$ cat src/rtl/queue_fill_controller.sv
// Packs a valid/ready word stream into 4-word write bursts and runs the circular queue pointers.
// Optional feature macro: QUEUE_PARTIAL_FLUSH_EN (adds in_last to flush a partial group).
module queue_fill_controller #(
  parameter int ADDR_W = 5,
  parameter int DATA_W = 32
) (
  input  logic              clk,
  input  logic              rst_n,
  input  logic              in_valid,
  input  logic [DATA_W-1:0] in_data,
`ifdef QUEUE_PARTIAL_FLUSH_EN
  input  logic              in_last,
`endif
  output logic              in_ready,
  output logic              wr_en,
  output logic [ADDR_W-1:0] wr_addr0,
  output logic [ADDR_W-1:0] wr_addr1,
  output logic [ADDR_W-1:0] wr_addr2,
  output logic [ADDR_W-1:0] wr_addr3,
  output logic [DATA_W-1:0] wr_data0,
  output logic [DATA_W-1:0] wr_data1,
  output logic [DATA_W-1:0] wr_data2,
  output logic [DATA_W-1:0] wr_data3,
  input  logic              rd_req,
  output logic              rd_grant,
  output logic              rd_en,
  output logic [ADDR_W-1:0] rd_addr,
  output logic [ADDR_W:0]   count,
  output logic              full,
  output logic              empty
);

  localparam int DEPTH = 2 ** ADDR_W;
  localparam logic [ADDR_W:0] FULL_LIMIT = (ADDR_W + 1)'(DEPTH - 4);
  localparam logic [ADDR_W:0] CNT_GROUP  = (ADDR_W + 1)'(4);
  localparam logic [ADDR_W:0] CNT_ONE    = (ADDR_W + 1)'(1);
  localparam logic [ADDR_W:0] CNT_ZERO   = (ADDR_W + 1)'(0);

  typedef enum logic [0:0] {
    FILL   = 1'b0,
    COMMIT = 1'b1
  } state_t;

  state_t              state_r;
  logic [1:0]          idx_r;
  logic [DATA_W-1:0]   lane_r    [4];
  logic [ADDR_W-1:0]   head_r;
  logic [ADDR_W-1:0]   tail_r;
  logic [ADDR_W:0]     count_r;
  logic                wr_en_r;
  logic [ADDR_W-1:0]   wr_addr_r [4];
  logic [DATA_W-1:0]   wr_data_r [4];
  logic                rd_en_r;
  logic [ADDR_W-1:0]   rd_addr_r;

  logic                accept_s;
  logic                commit_s;
  logic                last_s;
  logic [ADDR_W:0]     count_next_s;

`ifdef QUEUE_PARTIAL_FLUSH_EN
  assign last_s = in_last;
`else
  assign last_s = 1'b0;
`endif

  assign in_ready = (state_r == FILL);
  assign full     = (count_r > FULL_LIMIT);
  assign empty    = (count_r == CNT_ZERO);
  assign rd_grant = rd_req & ~empty;
  assign accept_s = in_valid & in_ready;
  // full is judged on the current count, so a same-cycle read never enables a commit
  assign commit_s = (state_r == COMMIT) & ~full;
  assign count_next_s = count_r + (commit_s ? CNT_GROUP : CNT_ZERO) - (rd_grant ? CNT_ONE : CNT_ZERO);

  assign wr_en    = wr_en_r;
  assign wr_addr0 = wr_addr_r[0];
  assign wr_addr1 = wr_addr_r[1];
  assign wr_addr2 = wr_addr_r[2];
  assign wr_addr3 = wr_addr_r[3];
  assign wr_data0 = wr_data_r[0];
  assign wr_data1 = wr_data_r[1];
  assign wr_data2 = wr_data_r[2];
  assign wr_data3 = wr_data_r[3];
  assign rd_en    = rd_en_r;
  assign rd_addr  = rd_addr_r;
  assign count    = count_r;

  // Packing FSM, queue pointers and registered memory command outputs
  always_ff @(posedge clk or negedge rst_n) begin
    if (!rst_n) begin
      state_r   <= FILL;
      idx_r     <= 2'd0;
      head_r    <= {ADDR_W{1'b0}};
      tail_r    <= {ADDR_W{1'b0}};
      count_r   <= CNT_ZERO;
      wr_en_r   <= 1'b0;
      rd_en_r   <= 1'b0;
      rd_addr_r <= {ADDR_W{1'b0}};
      for (int j = 0; j < 4; j++) begin
        lane_r[j]    <= {DATA_W{1'b0}};
        wr_addr_r[j] <= {ADDR_W{1'b0}};
        wr_data_r[j] <= {DATA_W{1'b0}};
      end
    end else begin
      wr_en_r <= commit_s;
      rd_en_r <= rd_grant;
      count_r <= count_next_s;
      if (rd_grant) begin
        rd_addr_r <= head_r;
        head_r    <= head_r + ADDR_W'(1);
      end
      case (state_r)
        FILL: begin
          if (accept_s) begin
            lane_r[idx_r] <= in_data;
            // a flushed partial group is zero-padded in the lanes above the last word
            for (int j = 0; j < 4; j++) begin
              if (last_s && (j > int'(idx_r))) begin
                lane_r[j] <= {DATA_W{1'b0}};
              end
            end
            idx_r <= idx_r + 2'd1;
            if ((idx_r == 2'd3) || last_s) begin
              state_r <= COMMIT;
            end
          end
        end
        COMMIT: begin
          if (commit_s) begin
            for (int j = 0; j < 4; j++) begin
              wr_addr_r[j] <= tail_r + ADDR_W'(j);
              wr_data_r[j] <= lane_r[j];
            end
            tail_r  <= tail_r + ADDR_W'(4);
            idx_r   <= 2'd0;
            state_r <= FILL;
          end
        end
        default: begin
          state_r <= FILL;
          idx_r   <= 2'd0;
        end
      endcase
    end
  end

endmodule

$ cat config.mk
export PLATFORM = asap7
export DESIGN_NAME = queue_fill_controller
export DESIGN_NICKNAME = d
export VERILOG_FILES = /design/src/rtl/queue_fill_controller.sv
export SDC_FILE = /design/constraint.sdc
export NUM_CORES = 1
export LEC_CHECK = 0
export CAP_MARGIN = 20
export CORE_MARGIN = 3
export CORE_UTILIZATION = 44
export CORNER = TC
export CTS_CLUSTER_DIAMETER = 40
export DETAILED_ROUTE_END_ITERATION = 8
export DONT_BUFFER_PORTS = 1
export SLEW_MARGIN = 30
export SYNTH_ARGS = -nofsm -noshare
export SYNTH_HDL_FRONTEND = slang
export SYNTH_SLANG_ARGS = --single-unit
$ cat constraint.sdc
# times in ps, capacitances in fF
create_clock -name clk -period 590 [get_ports clk]
set_clock_uncertainty 5 [all_clocks]
set_input_delay 29.5 -clock clk [delete_from_list [all_inputs] [get_ports clk]]
set_output_delay 29.5 -clock clk [all_outputs]
set_load 2 [all_outputs]
==> results of run 1 <==
## through the flow
stage	instance area, µm²	instances	setup WS (ps)	utilization [%]
floorplan	191	1380	287	-
global placement	187	1462	228	47.3
detailed placement	187	1462	219	47.3
CTS	212	1738	208	53.4
global route	215	1759	189	54.2
finish	215	1759	204	54.2
## power by group
part | switching (mW) | internal (mW)
Combinational | 0.549 | 0.514
Sequential | 0.172 | 0.999
Clock | 0.196 | 0.262
Total | 0.917 | 1.78
## sequential cells by signal (all words and copies together) (netlist names)
register and flops:
wr_addr0 1, wr_addr3 3, state_r 1, rd_addr 5
count 6, rd_en 1, tail_r 3, wr_en 1
wr_data3 32, wr_data2 32, idx_r 2, wr_data0 32
lane_r 128, wr_data1 32, head_r 5
## layout make-up
type / count / share of cell area, %
clock buffer: 60 / 3.93
clock inverter: 1 / 0.0475
inverter: 154 / 3.20
multi-input combinational: 579 / 25.5
sequential: 284 / 50.1
tap: 146 / 1.98
tie: 288 / 5.87
timing repair buffer: 247 / 9.37
## how the worst min path moves through the flow
stage	slack (ps)	from	depth (start not counted)	endpoint
final	9	in_data[24]	5	lane_r[88]$_DFFE_PN0P_
after global routing	0.2	in_data[28]	5	lane_r[124]$_DFFE_PN0P_
after CTS	0.2	in_data[3]	5	lane_r[35]$_DFFE_PN0P_
after detailed placement	17	rst_n	0	lane_r[19]$_DFFE_PN0P_
after global placement	18	rst_n	0	lane_r[19]$_DFFE_PN0P_
after floorplan	3	rst_n	0	count[0]$_DFF_PN0_
## critical path, stage by stage, from the launching register on
cell         delay (ps)
DFFASRHQNx1          98
AND4x1              115
BUFx6f               63
NOR2x1               24
AO21x1               26
BUFx2                19
## routing by layer
layer  track usage (%)  vias to the layer above  routed length (µm)
M6                   0                        0                   0
M3                12.4                      642                1760
M7                   0                        -                   0
M1                   -                     4082                   -
M4                3.80                      183                 511
M2                13.4                     6261                1280
M5                2.28                        0                 186
## synth_stat cells (2+ instances only)
cell           n
DFFASRHQNx1  284
NAND2x1      171
OA21x2       171
INVx1        151
AO21x1       102
NOR2x1        96
BUFx2         32
BUFx3         19
BUFx12f       14
BUFx4f         7
XNOR2x2        7
AND2x2         4
AND4x1         4
OR3x1          4
XOR2x2         4
BUFx6f         3
OR4x1          3
INVx2          2
OAI21x1        2
OR2x2          2
## cell families (layout without fill, tap and decap cells)
family / Yosys count / count (layout) / synth area share, %
flops: 284 / 284 / 60.4
buf+inv: 229 / 462 / 8.83
other cells: 2 / 288 / 0.0491
compound gates: 279 / 279 / 15.3
fa+ha+maj: 1 / 1 / 0.115
xor+xnor: 11 / 11 / 0.990
simple gates: 288 / 288 / 14.3
==> impl_results.md, run 1 <==
- Die area: between 600 and 700 µm²
- Reg area: between 100 and 150 µm²
- Synthesized cell area: approximately 180 µm²
- Leading area contributor after synthesis: DFFASRHQNx1
- Share of post-route cells with drive strength above 1: a little under a third
- Period utilization: around 65%
- Die X-Extent: 26.1 µm
- Top-Level Pins: between 200 and 250
- CTS tree: built
- Hold buffer count at CTS: around 220
- Worst-Skew Late Latency: between 90 and 100 ps
- Top cells by area, synth: DFFASRHQNx1 60%, OA21x2 9.8%, NAND2x1 8.4%
- Syn Inst Count: between 1000 and 1500
- Vias per cell: about 6.3
- RSZ-0062 raised after global routing: no
- Setup TNS: 0 ps
- Multi-input logic area: 54.7 µm²
- Pleak: around 140 nW
- Max_cap viols: 0
- Routed len/inst: 2.12 µm
- Seq cells post-synth: between 200 and 300
- Min-Delay Path Class: in2reg
- Worst endpoint required time: 673 ps
- Pwr/cell area: between 10000 and 15000 mW/mm²
- Critical Path End: lane_r[87]$_DFFE_PN0P_
- Final antenna-violating net count: 0
- CP Launch Type: register
- Postcts setup bufs: 0
- Sink Count: between 200 and 300
- Worst slew margin: about 17%
- Crit. Startpoint: state_r$_DFF_PN0_
- Cts bufs inserted: 37
- Crit Reg-Reg Startpoint: state_r$_DFF_PN0_
- Status: complete, no violations
- Sequential area share after synthesis: 60.4%
- Share of synthesized flip-flops with an asynchronous set or reset: 100%
- Min Tclk post-route: 386 ps
- Worst Hold Slack: roughly 9 ps
- Reg-to-Reg End: lane_r[87]$_DFFE_PN0P_
- Via total after detailed routing: between 10000 and 15000
- Worst-path fanout max: 48
- Total power: 2.69 mW
- Avg Cell Area, Syn: ~0.16 µm²
- F_max: approximately 2600 MHz
- Bufs on Longest Clock Path: 3
- Clock Tree Root: BUFx4
- Most frequent cells in the layout: 284 x DFFASRHQNx1, 284 x TIEHIx1, 248 x BUFx2
- Max VDD drop: roughly 3.0 mV
- Initial cell density of the core: between 40% and 50%
- Yosys warns: 1
- DRT Pass-1 Iters: 4
- Top_reg_cell synth: DFFASRHQNx1
- CTS H-tree depth: 2
- Layout fillers: ~2000
- Tightest Pin Transition: 267 ps
- GRT overflow: 0
- Top cell type's share of synthesized area: 60.4%
- Die H: approximately 26 µm
- Worst setup EP type: register
- Final setup viols: 0
- Post-synthesis cell type count: 32
- R2R Setup Slk: between 200 and 250 ps
- Total GRT Usage: between 6 and 7%
- Reg clk slew, reported paths: 15 ps
- Placer congestion estimate: roughly 0.53
- Largest net degree at the start of global routing: about 290
- Area grow syn2layout: 20.5%
- R2R cell count: 5
- First-pass GRT wire length: around 5600 µm
- PortBufs: 0
- Total core area: 396 µm²
- Number of global-route vias before repair: between 10000 and 15000
- Critical path arrival: 469 ps
- Crit Path Class: reg2reg
- Row count: between 70 and 80
- Dpl hpwl: ~2400 µm
- Fin. Hold Viols: 0
- Number of inserted diodes: 0
- Residual DRC: 0
- DRT iter0 DRCs: approximately 320
- Max-slew violations: 0
- Final nets: roughly 1600
- WL final: 3740 µm
(Power assumes the default switching activity.)
==> inputs of run 2 (changes only) <==
Clock period 590 ps to 320 ps, I/O delays scaled along.
==> run 2 against run 1 <==
Largest power group unchanged. Sequential cell count stayed put. Clock power is 97% higher. Combinational power is 92% higher.
==> impl_results.md, run 2 (synthesized netlist as in run 1, its figures left out) <==
- CTS H-tree depth: 2 (unchanged)
- WP buf/inv: 3 (+1)
- Worst-path fanout max: 26 (-46%)
- Setup WS post-layout: 7.62 ps (-197 ps)
- Number of global-route vias before repair: 10400 (+3.0%)
- WL final: 3820 µm (+2.2%)
- Slowest stage cell, crit path: DFFASRHQNx1
- DP Cell Count: 1481 (+1.3%)
- Flip-flop count of the largest register after layout: 128 (unchanged)
- M3 wire length: 1800 µm (+2.0%)
- Final nets: 1670 (+2.6%)
- Crit Path Class: reg2reg
- Via total after detailed routing: 11500 (+2.7%)
- Worst path depth: 7 (+2)
- Die X-Extent: 26.1 µm (unchanged)
- Die H: 26.1 µm (unchanged)
- F_max: 3200 MHz (+23%)
- Critical Path End: wr_data2[12]$_DFFE_PN0P_
- Placer congestion estimate: 0.535 (+1.3%)
- Max VDD drop: 5.42 mV (+80%)
- RSZ-0062 raised after global routing: yes
- GRT overflow: 0 (unchanged)
- R2R Setup Slk: 8 ps (-197 ps)
- Biggest register: lane_r
- Max_cap viols: 0 (unchanged)
- Most frequent cells in the layout: 284 x DFFASRHQNx1, 284 x TIEHIx1, 262 x BUFx2
- Placed Instance Area: 190 µm² (+1.6%)
- Final setup viols: 0 (unchanged)
- Total core area: 396 µm² (unchanged)
- Vias per cell: 6.37 (+0.27%)
- Row count: 73 (unchanged)
- First-pass GRT wire length: 5770 µm (+2.7%)
- Residual DRC: 0 (unchanged)
- Slowest Stage Delay on Critical Path: 68 ps (-47 ps)
- Cells along the critical path: BUFx3 > AOI211x1 > AO211x2 > INVx8 > BUFx6f > NAND2x1 > OA21x2
- Sink Count: 284 (unchanged)
- Area grow syn2layout: 23.3%
- DRT iter0 DRCs: 313 (-1.6%)
- Reg clk slew, reported paths: 15 ps (about the same)
- Non-filler cells, final: 1801 (+2.4%)
- Crit Reg-Reg Startpoint: count[3]$_DFF_PN0_
- Worst slew margin: 18.2% (+1.5 points)
- Routed len/inst: 2.12 µm (-0.16%)
- Status: complete, no violations
- Final Cell Area: 220 µm² (+2.3%)
- Cts bufs inserted: 35 (-5.4%)
- Period utilization: 97.6% (+32 points)
- Critical path arrival: 383 ps (-86 ps)
- Min-Delay Path Class: in2async
- M4 wire len: 541 µm (+5.9%)
- Total GRT Usage: 6.63% (+0.15 points)
- M2 WL: 1300 µm (+1.7%)
- Share of post-route cells with drive strength above 1: 32.9% (+1.9 points)
- CP top delay family: compound AO/OA/AOI/OAI gates
- Place WS: 25.9 ps (-193 ps)
- Dpl hpwl: 2490 µm (+3.3%)
- Worst-Skew Late Latency: 97 ps (about the same)
- Largest net degree at the start of global routing: 115 (-60%)
- Initial cell density of the core: 45.0% (unchanged)
- Min Tclk post-route: 312 ps (-73.4 ps)
- Final antenna-violating net count: 0 (unchanged)
- Clock Tree Root: BUFx4
- Pwr/cell area: 23200 mW/mm² (+85%)
- Die area: 682 µm² (unchanged)
- Reg-to-Reg End: wr_data2[12]$_DFFE_PN0P_
- CTS tree: built
- Bufs on Longest Clock Path: 3 (unchanged)
- Fin. Hold Viols: 0 (unchanged)
- Worst endpoint required time: 390 ps (-283 ps)
- Number of inserted diodes: 0 (unchanged)
- Tightest Pin Transition: 262 ps (-4.88 ps)
- PortBufs: 0 (unchanged)
- Max-slew violations: 0 (unchanged)
- Top-Level Pins: 201 (unchanged)
- DRT Pass-1 Iters: 4 (unchanged)
- Pleak: 144 nW (+5.8%)
- CP Launch Type: register
- Crit. Startpoint: count[3]$_DFF_PN0_
- Worst setup EP type: register
- Total power: 5.09 mW (+89%)
- R2R cell count: 7 (+2)
- Setup TNS: 0 ps (unchanged)
run 2: worst min path at each step:
stage	start	to	slack [ps]	cells past startpoint
2_1_floorplan	rst_n	count[0]$_DFF_PN0_	-10	0
3_3_place_gp	rst_n	lane_r[49]$_DFFE_PN0P_	5	0
3_5_place_dp	rst_n	lane_r[49]$_DFFE_PN0P_	-8	0
4_1_cts	in_valid	idx_r[0]$_DFFE_PN0P_	1	5
5_1_grt	in_data[3]	lane_r[99]$_DFFE_PN0P_	0.6	6
6_report	rst_n	wr_data2[21]$_DFFE_PN0P_	8	6
run 2: per-layer routing:
metal,GRT usage [%],vias to the layer above,share of wire (%)
M6,0,0,0
M4,4.13,175,14
M5,1.93,2,4.7
M7,0,-,0
M2,13.4,6425,34
M3,13.1,698,47
M1,-,4166,-
run 2: layout make-up:
cell class | instances | area [µm²]
inverters | 154 | 6.90
clock buffers | 59 | 9.16
multi-input cells | 579 | 54.7
tie cells | 288 | 12.6
repair buffers | 291 | 24.4
well taps | 146 | 4.26
fillers | 1956 | 176
flip-flops and latches | 284 | 108
run 2: metrics by stage:
| step | utilization, % | hold slack [ps] |
|---|---|---|
| global placement | 47.8 | 4.93 |
| floorplan | - | -10.2 |
| global route | 55.5 | 0.620 |
| CTS | 55.2 | 1.04 |
| detailed placement | 48.0 | -8.08 |
| finish | 55.5 | 7.72 |
run 2: where the power goes:
group          internal, mW  switching (mW)  leakage [nW]  total [mW]
registers              1.84           0.309          51.5        2.15
clock network         0.537           0.367          12.2       0.904
logic                 0.998            1.04          80.6        2.04
run 2: worst reg2reg max path: stages (launching register included):
cell         delay [ps]
DFFASRHQNx1          68
BUFx3                30
AOI211x1             25
AO211x2              44
INVx8                23
BUFx6f               51
NAND2x1              23
OA21x2               23
run 2: repair_timing:
action,4_1_cts,5_1_grt
hold endpoints to repair,431,1
cloned,0,0
setup endpoints to repair,1,46
pin swaps,0,1
hold buffers,254,1
setup buffers,4,0
==> inputs of run 3 (changes only) <==
==> constraint.sdc (replaced) <==
# times in ps, capacitances in fF
create_clock -name clk -period 320 [get_ports clk]
set_clock_uncertainty 5 [all_clocks]
set_input_delay 48 -clock clk [delete_from_list [all_inputs] [get_ports clk]]
set_output_delay 48 -clock clk [all_outputs]
set_load 2 [all_outputs]
==> run 3 against run 2 <==
Core utilization shrank 1.8 points. Final area shrank 3.2%. Setup slack lost 0.061 ps. Largest power group unchanged. Global-route usage shrank 0.13 points. Via count shrank 4.1%. Critical path depth shrank 1. First-iteration DRC count shrank 5.1%. Register-to-register slack is essentially flat.
==> impl_results.md, run 3 (synthesized netlist as in run 1, its figures left out) <==
- Status: complete, no violations
- Slowest stage cell, crit path: DFFASRHQNx1
- First-pass GRT wire length: 5630 µm (-2.5%)
- Post-layout util: 53.7% (-1.8 points)
- Cts bufs inserted: 36 (+2.9%)
- Worst-path fanout max: 48 (+85%)
- Tightest Pin Transition: 219 ps (-42.4 ps)
- Critical path arrival: 398 ps (+15 ps)
- Largest net degree at the start of global routing: 285 (+150%)
- Reg area: 108 µm² (unchanged)
- Row count: 73 (unchanged)
- Slowest Stage Delay on Critical Path: 77 ps (+9 ps)
- Area grow syn2layout: 19.4%
- Cells along the critical path: INVx1 > AND4x1 > BUFx6f > NOR2x1 > AO21x1 > BUFx2
- Pleak: 136 nW (-5.7%)
- Die area: 682 µm² (unchanged)
- RSZ-0062 raised after global routing: yes
- Layout fillers: 2013 (+2.9%)
- Placed Instance Area: 189 µm² (-0.46%)
- Worst endpoint required time: 405 ps (+15 ps)
- CTS tree: built
- Total power: 4.94 mW (-3.0%)
- Share of post-route cells with drive strength above 1: 29.5% (-3.4 points)
- Worst setup EP type: register
- Most frequent cells in the layout: 284 x DFFASRHQNx1, 284 x TIEHIx1, 182 x BUFx2
- Residual DRC: 0 (unchanged)
- F_max: 3200 MHz (about the same)
- Clock Tree Root: BUFx4
- Crit Path Class: reg2reg
- Bufs on Longest Clock Path: 3 (unchanged)
- WP buf/inv: 3 (unchanged)
- Multi-input logic area: 54.7 µm² (+0.11%)
- Place WS: 26.2 ps (+0.300 ps)
- Final Cell Area: 213 µm² (-3.2%)
- DRT iter0 DRCs: 297 (-5.1%)
- Min-Delay Path Class: in2reg
- Die H: 26.1 µm (unchanged)
- GRT overflow: 0 (unchanged)
- Initial cell density of the core: 45.0% (unchanged)
- Vias per cell: 6.39 (+0.37%)
- CP Launch Type: register
- Max VDD drop: 5.29 mV (-2.4%)
- Number of inserted diodes: 0 (unchanged)
- CP top delay family: flip-flops
- Total core area: 396 µm² (unchanged)
- Setup WS post-layout: 7.56 ps (-0.0610 ps)
- Total GRT Usage: 6.50% (-0.13 points)
- Max_cap viols: 0 (unchanged)
- Period utilization: 97.6% (about the same)
- Sink Count: 284 (unchanged)
- Worst slew margin: 31.4% (+13 points)
- Final setup viols: 0 (unchanged)
- Max-slew violations: 0 (unchanged)
- Dpl hpwl: 2430 µm (-2.4%)
- WL final: 3760 µm (-1.6%)
- CTS H-tree depth: 2 (unchanged)
- Top-Level Pins: 201 (unchanged)
- Final antenna-violating net count: 0 (unchanged)
- Via total after detailed routing: 11000 (-4.1%)
- Worst-Skew Late Latency: 96 ps (about the same)
- Final nets: 1592 (-4.7%)
- Flip-flop count of the largest register after layout: 128 (unchanged)
- PortBufs: 0 (unchanged)
- DRT Pass-1 Iters: 4 (unchanged)
- Placer congestion estimate: 0.529 (-1.0%)
- Pwr/cell area: 23200 mW/mm² (+0.17%)
- Number of global-route vias before repair: 9703 (-6.5%)
- Fin. Hold Viols: 0 (unchanged)
- Routed len/inst: 2.18 µm (+3.0%)
- Min Tclk post-route: 312 ps (+0.0610 ps)
- Biggest register: lane_r
- Die X-Extent: 26.1 µm (unchanged)
- Worst Hold Slack: 8.41 ps (+0.686 ps)
- Reg clk slew, reported paths: 16 ps (about the same)
## run 3: cell types whose count changed in the layout (fill, tap and decap cells not counted), moves of 2 or more
cell / change
BUFx2: -80
BUFx3: +6
BUFx8: -4
BUFx6f: +3
BUFx12f: -2
BUFx24: -2
## run 3: worst register-to-register path, delay by kind of cell (launching register included)
family / cells / stage delay [ps]
AOI/OAI and AO/OA: 1 / 27
and+or+nand+nor: 2 / 121
buffers and inverters: 3 / 77
DFF: 1 / 77
## run 3: cell type report
| class | instances | area share [%] |
|---|---|---|
| sequential | 284 | 50.6 |
| multi-input combinational | 579 | 25.7 |
| timing repair buffer | 212 | 8.38 |
| tie | 288 | 5.92 |
| clock buffer | 58 | 4.08 |
| inverter | 154 | 3.24 |
| tap | 146 | 2.00 |
## run 3: final timing paths
check / start / end / slack, ps / cells after the start
worst max-delay path: idx_r[0]$_DFFE_PN0P_ / lane_r[82]$_DFFE_PN0P_ / 8 / 6
worst min-delay path: in_valid / lane_r[126]$_DFFE_PN0P_ / 8 / 3
worst max register to register: idx_r[0]$_DFFE_PN0P_ / lane_r[82]$_DFFE_PN0P_ / 8 / 6
worst min register to register: wr_addr3[1]$_DFFE_PN0P_ / wr_addr3[1]$_DFFE_PN0P_ / 51 / 1
max in group asynchronous: rst_n / lane_r[65]$_DFFE_PN0P_ / 210 / 5
min in group asynchronous: rst_n / wr_data1[31]$_DFFE_PN0P_ / 21 / 5
## run 3: per-stage QoR
step           std cells  TNS [ps]
5_1_grt             1721     -12.1
3_5_place_dp        1479         0
3_3_place_gp        1479         0
6_report            1721         0
4_1_cts             1708     -4.26
2_1_floorplan       1380         0
## run 3: report_power, final
| part | switching, mW | internal (mW) | leakage, nW |
|---|---|---|---|
| clock network | 0.362 | 0.505 | 11.5 |
| registers | 0.304 | 1.84 | 51.5 |
| logic | 1.01 | 0.916 | 73.2 |
| total | 1.67 | 3.26 | 136 |
## run 3: per-layer routing
metal  track usage (%)  up-vias  routed length, µm
M2                13.8     6225               1340
M7                   0        -                  0
M5                2.25        0                204
M4                4.04      172                503
M6                   0        0                  0
M1                   -     4008                  -
M3                12.1      592               1710
## run 3: what timing repair did
action | CTS | global route
resized for setup | 4 | 2
hold buffers | 162 | 10
setup buffers | 9 | 1
hold endpoints to repair | 419 | 222
endpoints found under the setup margin | 1 | 3
pin swaps | 2 | 1
cloned | 0 | 0
